$ cat config.mk
export PLATFORM = asap7
export DESIGN_NAME = alu_sequencer_flat
export DESIGN_NICKNAME = d
export VERILOG_FILES = /design/src/rtl/alu_pkg.sv /design/src/rtl/alu_sequencer_if.sv /design/src/rtl/alu_core.sv /design/src/rtl/alu_sequencer.sv /design/src/flat_wrapper.sv
export SDC_FILE = /design/constraint.sdc
export NUM_CORES = 1
export LEC_CHECK = 0
export ABC_AREA = 1
export BUFFER_PORTS_ARGS = -buffer_cell BUFx4_ASAP7_75t_R
export CAP_MARGIN = 25
export CORE_MARGIN = 1
export CORE_UTILIZATION = 45
export CORNER = WC
export CTS_CLUSTER_SIZE = 40
export DETAILED_ROUTE_END_ITERATION = 12
export PLACE_DENSITY_LB_ADDON = 0.15
export SETUP_SLACK_MARGIN = 50.0
export SLEW_MARGIN = 20
export SYNTH_ARGS = -nofsm -noshare
export SYNTH_HDL_FRONTEND = slang
export SYNTH_SLANG_ARGS = --single-unit
$ cat constraint.sdc
# times in ps, capacitances in fF
create_clock -name clk -period 1015 [get_ports clk]
set_input_delay 203 -clock clk [delete_from_list [all_inputs] [get_ports clk]]
set_output_delay 203 -clock clk [all_outputs]
set_load 2 [all_outputs]
$ cat src/rtl/alu_pkg.sv
// Shared encodings for the Y86-64 execute-stage ALU sequencer.
// ALU_SHIFT_EN adds the SHIFT state to the state enum.
package alu_pkg;

  localparam int DATA_W  = 64;
  localparam int SHAMT_W = 6;

  localparam logic [3:0] FUN_ADD = 4'd0;
  localparam logic [3:0] FUN_SUB = 4'd1;
  localparam logic [3:0] FUN_AND = 4'd2;
  localparam logic [3:0] FUN_XOR = 4'd3;
  localparam logic [3:0] FUN_OR  = 4'd4;
  localparam logic [3:0] FUN_SHL = 4'd5;
  localparam logic [3:0] FUN_SHR = 4'd6;
  localparam logic [3:0] FUN_SAR = 4'd7;

  localparam logic [3:0] CND_ALWAYS = 4'd0;
  localparam logic [3:0] CND_LE     = 4'd1;
  localparam logic [3:0] CND_L      = 4'd2;
  localparam logic [3:0] CND_E      = 4'd3;
  localparam logic [3:0] CND_NE     = 4'd4;
  localparam logic [3:0] CND_GE     = 4'd5;
  localparam logic [3:0] CND_G      = 4'd6;

  localparam int CC_ZF = 2;
  localparam int CC_SF = 1;
  localparam int CC_OF = 0;
  localparam logic [2:0] CC_RESET = 3'b100;

  typedef enum logic [1:0] {
    ST_IDLE  = 2'd0,
`ifdef ALU_SHIFT_EN
    ST_SHIFT = 2'd1,
`endif
    ST_DONE  = 2'd2
  } state_t;

  function automatic logic is_alu_op(input logic [3:0] fun);
    return fun <= FUN_OR;
  endfunction

  function automatic logic [2:0] make_cc(input logic [DATA_W-1:0] r, input logic of);
    logic [2:0] c;
    c[CC_ZF] = (r == '0);
    c[CC_SF] = r[DATA_W-1];
    c[CC_OF] = of;
    return c;
  endfunction

  function automatic logic eval_cond(input logic [2:0] c, input logic [3:0] fun);
    logic zf, sf, of, lt;
    zf = c[CC_ZF];
    sf = c[CC_SF];
    of = c[CC_OF];
    lt = sf ^ of;
    case (fun)
      CND_ALWAYS: return 1'b1;
      CND_LE:     return lt | zf;
      CND_L:      return lt;
      CND_E:      return zf;
      CND_NE:     return ~zf;
      CND_GE:     return ~lt;
      CND_G:      return ~lt & ~zf;
      default:    return 1'b0;
    endcase
  endfunction

endpackage

$ cat src/rtl/alu_sequencer_if.sv
// Request/response handshake bundle between the issuing stage and the ALU sequencer.
interface alu_sequencer_if;
  import alu_pkg::*;

  logic              req_valid;
  logic              req_ready;
  logic [3:0]        req_fun;
  logic [DATA_W-1:0] req_a;
  logic [DATA_W-1:0] req_b;
  logic              req_set_cc;
  logic              rsp_valid;
  logic              rsp_ready;
  logic [DATA_W-1:0] rsp_result;
  logic              rsp_err;

  modport master (
    output req_valid, req_fun, req_a, req_b, req_set_cc, rsp_ready,
    input  req_ready, rsp_valid, rsp_result, rsp_err
  );

  modport slave (
    input  req_valid, req_fun, req_a, req_b, req_set_cc, rsp_ready,
    output req_ready, rsp_valid, rsp_result, rsp_err
  );
endinterface

$ cat src/rtl/alu_core.sv
// Combinational single-cycle ALU: result = b OP a for ADD/SUB/AND/XOR/OR,
// plus signed-overflow flag for the arithmetic ops.
module alu_core
  import alu_pkg::*;
(
  input  logic [3:0]        fun,
  input  logic [DATA_W-1:0] a,
  input  logic [DATA_W-1:0] b,
  output logic [DATA_W-1:0] result,
  output logic              of
);

  logic [DATA_W-1:0] sum;
  logic [DATA_W-1:0] diff;

  assign sum  = b + a;
  assign diff = b - a;

  always_comb begin
    result = '0;
    of     = 1'b0;
    case (fun)
      FUN_ADD: begin
        result = sum;
        of     = (a[DATA_W-1] == b[DATA_W-1]) && (sum[DATA_W-1] != b[DATA_W-1]);
      end
      FUN_SUB: begin
        result = diff;
        of     = (a[DATA_W-1] != b[DATA_W-1]) && (diff[DATA_W-1] != b[DATA_W-1]);
      end
      FUN_AND: result = b & a;
      FUN_XOR: result = b ^ a;
      FUN_OR:  result = b | a;
      default: result = '0;
    endcase
  end

endmodule

$ cat src/rtl/alu_sequencer.sv
// Execute-stage ALU sequencer: handshakes, FSM, iterative shifter and CC register.
// Define ALU_SHIFT_EN to build the SHL/SHR/SAR shifter; otherwise fun 5-7 are illegal.
//   state | meaning
//   IDLE  | ready for a request
//   SHIFT | iterating one bit per cycle, cnt counts down to zero
//   DONE  | response held until rsp_ready
module alu_sequencer
  import alu_pkg::*;
#(
  parameter int W = DATA_W
)(
  input  logic             clk,
  input  logic             rst,
  alu_sequencer_if.slave   bus,
  output logic [2:0]       cc,
  input  logic [3:0]       cnd_fun,
  output logic             cnd,
  output logic             busy
);

  state_t         state, state_nx;
  logic           accept;
  logic [W-1:0]   core_result;
  logic           core_of;
  logic [W-1:0]   result_q;
  logic           err_q;
  logic [2:0]     cc_q;

`ifdef ALU_SHIFT_EN
  logic [W-1:0]       shreg, shreg_nx;
  logic [SHAMT_W-1:0] cnt;
  logic [1:0]         sh_kind;
  logic               set_cc_q;
  logic               req_is_shift;

  assign req_is_shift = (bus.req_fun == FUN_SHL) || (bus.req_fun == FUN_SHR) ||
                        (bus.req_fun == FUN_SAR);
`endif

  alu_core u_core (
    .fun    (bus.req_fun),
    .a      (bus.req_a),
    .b      (bus.req_b),
    .result (core_result),
    .of     (core_of)
  );

  assign accept         = (state == ST_IDLE) && bus.req_valid;
  assign bus.req_ready  = (state == ST_IDLE);
  assign bus.rsp_valid  = (state == ST_DONE);
  assign bus.rsp_result = result_q;
  assign bus.rsp_err    = err_q;
  assign busy           = (state != ST_IDLE);
  assign cc             = cc_q;
  assign cnd            = eval_cond(cc_q, cnd_fun);

  always_comb begin
    state_nx = state;
    case (state)
      ST_IDLE: begin
        if (bus.req_valid) begin
`ifdef ALU_SHIFT_EN
          state_nx = req_is_shift ? ST_SHIFT : ST_DONE;
`else
          state_nx = ST_DONE;
`endif
        end
      end
`ifdef ALU_SHIFT_EN
      ST_SHIFT: if (cnt == '0) state_nx = ST_DONE;
`endif
      ST_DONE:  if (bus.rsp_ready) state_nx = ST_IDLE;
      default:  state_nx = ST_IDLE;
    endcase
  end

  always_ff @(posedge clk) begin
    if (rst) state <= ST_IDLE;
    else     state <= state_nx;
  end

`ifdef ALU_SHIFT_EN
  // sh_kind holds fun[1:0]: 01 SHL, 10 SHR, 11 SAR
  always_comb begin
    shreg_nx = shreg;
    case (sh_kind)
      2'b01:   shreg_nx = {shreg[W-2:0], 1'b0};
      2'b10:   shreg_nx = {1'b0, shreg[W-1:1]};
      2'b11:   shreg_nx = {shreg[W-1], shreg[W-1:1]};
      default: shreg_nx = shreg;
    endcase
  end

  always_ff @(posedge clk) begin
    if (rst) begin
      shreg    <= '0;
      cnt      <= '0;
      sh_kind  <= '0;
      set_cc_q <= 1'b0;
    end else if (accept && req_is_shift) begin
      shreg    <= bus.req_b;
      cnt      <= bus.req_a[SHAMT_W-1:0];
      sh_kind  <= bus.req_fun[1:0];
      set_cc_q <= bus.req_set_cc;
    end else if (state == ST_SHIFT && cnt != '0) begin
      shreg <= shreg_nx;
      cnt   <= cnt - SHAMT_W'(1);
    end
  end
`endif

  always_ff @(posedge clk) begin
    if (rst) begin
      result_q <= '0;
      err_q    <= 1'b0;
      cc_q     <= CC_RESET;
    end else if (accept) begin
      if (is_alu_op(bus.req_fun)) begin
        result_q <= core_result;
        err_q    <= 1'b0;
        if (bus.req_set_cc) cc_q <= make_cc(core_result, core_of);
`ifdef ALU_SHIFT_EN
      end else if (req_is_shift) begin
        err_q <= 1'b0;
`endif
      end else begin
        result_q <= '0;
        err_q    <= 1'b1;
      end
`ifdef ALU_SHIFT_EN
    end else if (state == ST_SHIFT && cnt == '0) begin
      result_q <= shreg;
      if (set_cc_q) cc_q <= make_cc(shreg, 1'b0);
`endif
    end
  end

endmodule
$ cat src/flat_wrapper.sv
// flat-port wrapper written by rule: the top's interface ports become plain ports
module alu_sequencer_flat import alu_pkg::*;
#(
  parameter int W = DATA_W
)
  (clk, rst, cc, cnd_fun, cnd, busy, bus_req_valid, bus_req_fun, bus_req_a, bus_req_b, bus_req_set_cc, bus_rsp_ready, bus_req_ready, bus_rsp_valid, bus_rsp_result, bus_rsp_err);
  alu_sequencer_if bus_i ();
  input  logic clk;
  input  logic rst;
  output logic [2:0] cc;
  input  logic [3:0] cnd_fun;
  output logic cnd;
  output logic busy;
  input wire logic [$bits(bus_i.req_valid)-1:0] bus_req_valid;
  input wire logic [$bits(bus_i.req_fun)-1:0] bus_req_fun;
  input wire logic [$bits(bus_i.req_a)-1:0] bus_req_a;
  input wire logic [$bits(bus_i.req_b)-1:0] bus_req_b;
  input wire logic [$bits(bus_i.req_set_cc)-1:0] bus_req_set_cc;
  input wire logic [$bits(bus_i.rsp_ready)-1:0] bus_rsp_ready;
  output wire logic [$bits(bus_i.req_ready)-1:0] bus_req_ready;
  output wire logic [$bits(bus_i.rsp_valid)-1:0] bus_rsp_valid;
  output wire logic [$bits(bus_i.rsp_result)-1:0] bus_rsp_result;
  output wire logic [$bits(bus_i.rsp_err)-1:0] bus_rsp_err;
  assign bus_i.req_valid = bus_req_valid;
  assign bus_i.req_fun = bus_req_fun;
  assign bus_i.req_a = bus_req_a;
  assign bus_i.req_b = bus_req_b;
  assign bus_i.req_set_cc = bus_req_set_cc;
  assign bus_i.rsp_ready = bus_rsp_ready;
  assign bus_req_ready = bus_i.req_ready;
  assign bus_rsp_valid = bus_i.rsp_valid;
  assign bus_rsp_result = bus_i.rsp_result;
  assign bus_rsp_err = bus_i.rsp_err;
  alu_sequencer #(.W(W)) u_core (.clk(clk), .rst(rst), .bus(bus_i), .cc(cc), .cnd_fun(cnd_fun), .cnd(cnd), .busy(busy));
endmodule
==> impl_metrics.toml <==
[outcome]
status = "complete, no violations"

[clock_network]
cts_resized = 0
cts_buffers = 9
root_buffer = "BUFx8"
clk_latency_ps = 84
cts.path.max_buffers = 2
htree_levels = 3
clk_pin_slew_worst_paths_ps = 16
cts_tree = "done"
cts_hold_buf = 0
postCtsSetupBuffers = 0
cts_sinks = 69

[synthesis]
yosys.area.top_type = "AOI21x1"
synthesis.area_sq_um = 283
synth_fp_nets = 2958
synth_top_cell_area_share = 0.182
ys_warn_count = 1
synth_cells = 2815
yosysMostFrequentCell = "AOI21x1"
postSynthAreaPerCell_sq_um = 0.100
synthArstFlopShare = 0
synthTopCellsByArea = "AOI21x1 18%, OAI21x1 12%, NAND2x1 12%"
yosys_most_used_dff = "DFFHQNx1"
synth-seq-area-share = 0.0712
synth_common_cells = "441 x AOI21x1, 435 x INVx1, 398 x NAND2x1"
synth_cell_types = 37
ys_seq_elements = 69

[setup_path]
r2r_setup_slack_ps = 483
worstSetupStartpointType = "input pin"
crit_path_end_kind = "flip-flop"
ff2ff_path_depth = 15
timing.rr.start = "u_core.state[1]"
reg2reg_to = "u_core.cc[2]"
crit_required_ps = 1086
crit_arrival_ps = 864
worstSetupPathType = "in -> reg"
critPathMaxFanout = 22

[sta]
fmax_ghz = 1.26
skew_ps = 4.56
rsz0062_at_grt = "false"
setup_viol = 0
maxSlewViolCount = 0
hold_violations = 0
tns_ps = 0
post-route-min-period_ps = 793
tightest_slew_ps = 255
min_period_over_period = 0.781
slew_headroom = 0.202

[placed_design]
gp_congestion = 0.684
dp_hpwl_microns = 8250
port-buffer-count = 212

[hold_path]
hp-start = "u_core.bus.rsp_result[0]"
hold_depth = 1
hold_path.class = "reg -> reg"
worstHoldEndpoint = "u_core.bus.rsp_result[0]"

[detailed_routing]
wl_m3_microns = 4100
m4WireLength_microns = 1450
wl_per_cell_microns = 2.97
drtAntennaViolNets = 0
route.detailed.drc = 0
postRouteWirelength_microns = 9350
vias = 25374
drtPass1Iterations = 4
first_iter_violations = 315
wl_m2_microns = 3520
avgViaCountPerCell = 8.06

[finish]
post_route_cells_drive_above_1_share = 0.249
nFillCells = 3612
antenna_cells = 0
area_growth_pct = 8.62
finalNetCount = 3104

[floorplanning]
die_w_microns = 27.1
row_count = 92
io_pins = 213
dieArea_sq_um = 733
initial_core_util = 0.455
chipHeight_microns = 27.1
core_sq_um = 621

[pwr]
p_per_area_nw_per_um2 = 1520
p_leak_nw = 3490
ir_drop_v = 0.000826
fin_total_pwr_w = 0.000468

[global_route]
grt_first_pass_wirelength_microns = 13200
grt_start_max_net_pins = 66
grt_pass1_vias = 21857
grt_usage = 0.149
grt_overflow = 0

[job]
cap_viol_max_count = 0
==> stage by stage <==
stage	area, sq um	hold WS (ps)	cells	util	setup slack, ps
3_5_place_dp	303	86.0	3134	0.488	153
2_1_floorplan	283	82.6	2815	-	281
5_1_grt	307	90.9	3150	0.494	206
3_3_place_gp	303	86.6	3134	0.488	156
4_1_cts	307	87.0	3150	0.494	233
6_report	307	86.8	3150	0.494	222
==> registers in the layout, indices dropped and copies added, names as in the netlist <==
| name | count |
|---|---|
| u_core.cc | 3 |
| u_core.bus.rsp_result | 64 |
| u_core.bus.rsp_err | 1 |
| u_core.state | 1 |
==> kinds of logic after synthesis <==
logic type / count (synthesis) / synth area share
AO/OA/AOI/OAI: 1041 / 0.420
XOR/XNOR: 133 / 0.0754
adder cells (fa/ha/maj): 11 / 0.00562
buffers and inverters: 538 / 0.0989
flip-flops: 69 / 0.0712
AND/OR/NAND/NOR: 1023 / 0.329
==> cell usage in the layout (no fill, tap or decap), types with 30 or more instances in the layout <==
| cell type | instances |
|---|---|
| BUFx4 | 212 |
| INVx1 | 430 |
| XOR2x2 | 92 |
| AO21x1 | 91 |
| OAI21x1 | 302 |
| OR2x2 | 30 |
| NOR2x1 | 358 |
| DFFHQNx1 | 69 |
| NAND2x1 | 398 |
| AOI21x1 | 441 |
| XNOR2x2 | 41 |
| OA21x2 | 137 |
| AND2x2 | 153 |
==> report_power, final <==
group	leakage [nW]	internal (W)	switching, W	total (W)
clock	91.9	0.0000680	0.0000286	0.0000966
sequential	191	0.0000706	0.00000203	0.0000729
combinational	3200	0.000110	0.000186	0.000299
total	3490	0.000248	0.000217	0.000468
==> worst max-delay path, stage by stage <==
cell     delay [ps]
BUFx4            29
INVx1            13
NOR2x1           73
AND2x2           94
BUFx2           128
AO21x1           55
AO32x1           45
AOI21x1          25
OAI21x1          42
NOR3x1           39
NAND2x1          29
NOR3x1           27
NAND2x1          25
OAI21x1          15
==> layer usage <==
layer,GRT usage,share of wire
M7,0,0.00053
M6,0,0.00011
M5,0.0292,0.030
M4,0.0517,0.15
M3,0.278,0.44
M2,0.369,0.38
==> worst max path at each step <==
stage / end / startpoint / slack, ps
4_1_cts: u_core.cc[2] / bus_req_fun[2] / 233
3_3_place_gp: u_core.cc[2] / bus_req_b[55] / 156
5_1_grt: u_core.cc[2] / bus_req_b[55] / 206
2_1_floorplan: u_core.cc[2] / bus_req_b[11] / 281
6_report: u_core.cc[2] / bus_req_fun[2] / 222
3_5_place_dp: u_core.cc[2] / bus_req_fun[2] / 153
==> final cells by class <==
class / instances / area, sq um / share of cell area
multi-input combinational: 2208 / 235 / 0.764
timing repair buffer: 228 / 22.9 / 0.0747
sequential: 69 / 20.1 / 0.0655
inverter: 445 / 19.7 / 0.0643
tap: 184 / 5.37 / 0.0175
clock buffer: 14 / 4.10 / 0.0133
clock inverter: 2 / 0.175 / 0.000570
Power figures use the tool's default switching activity.
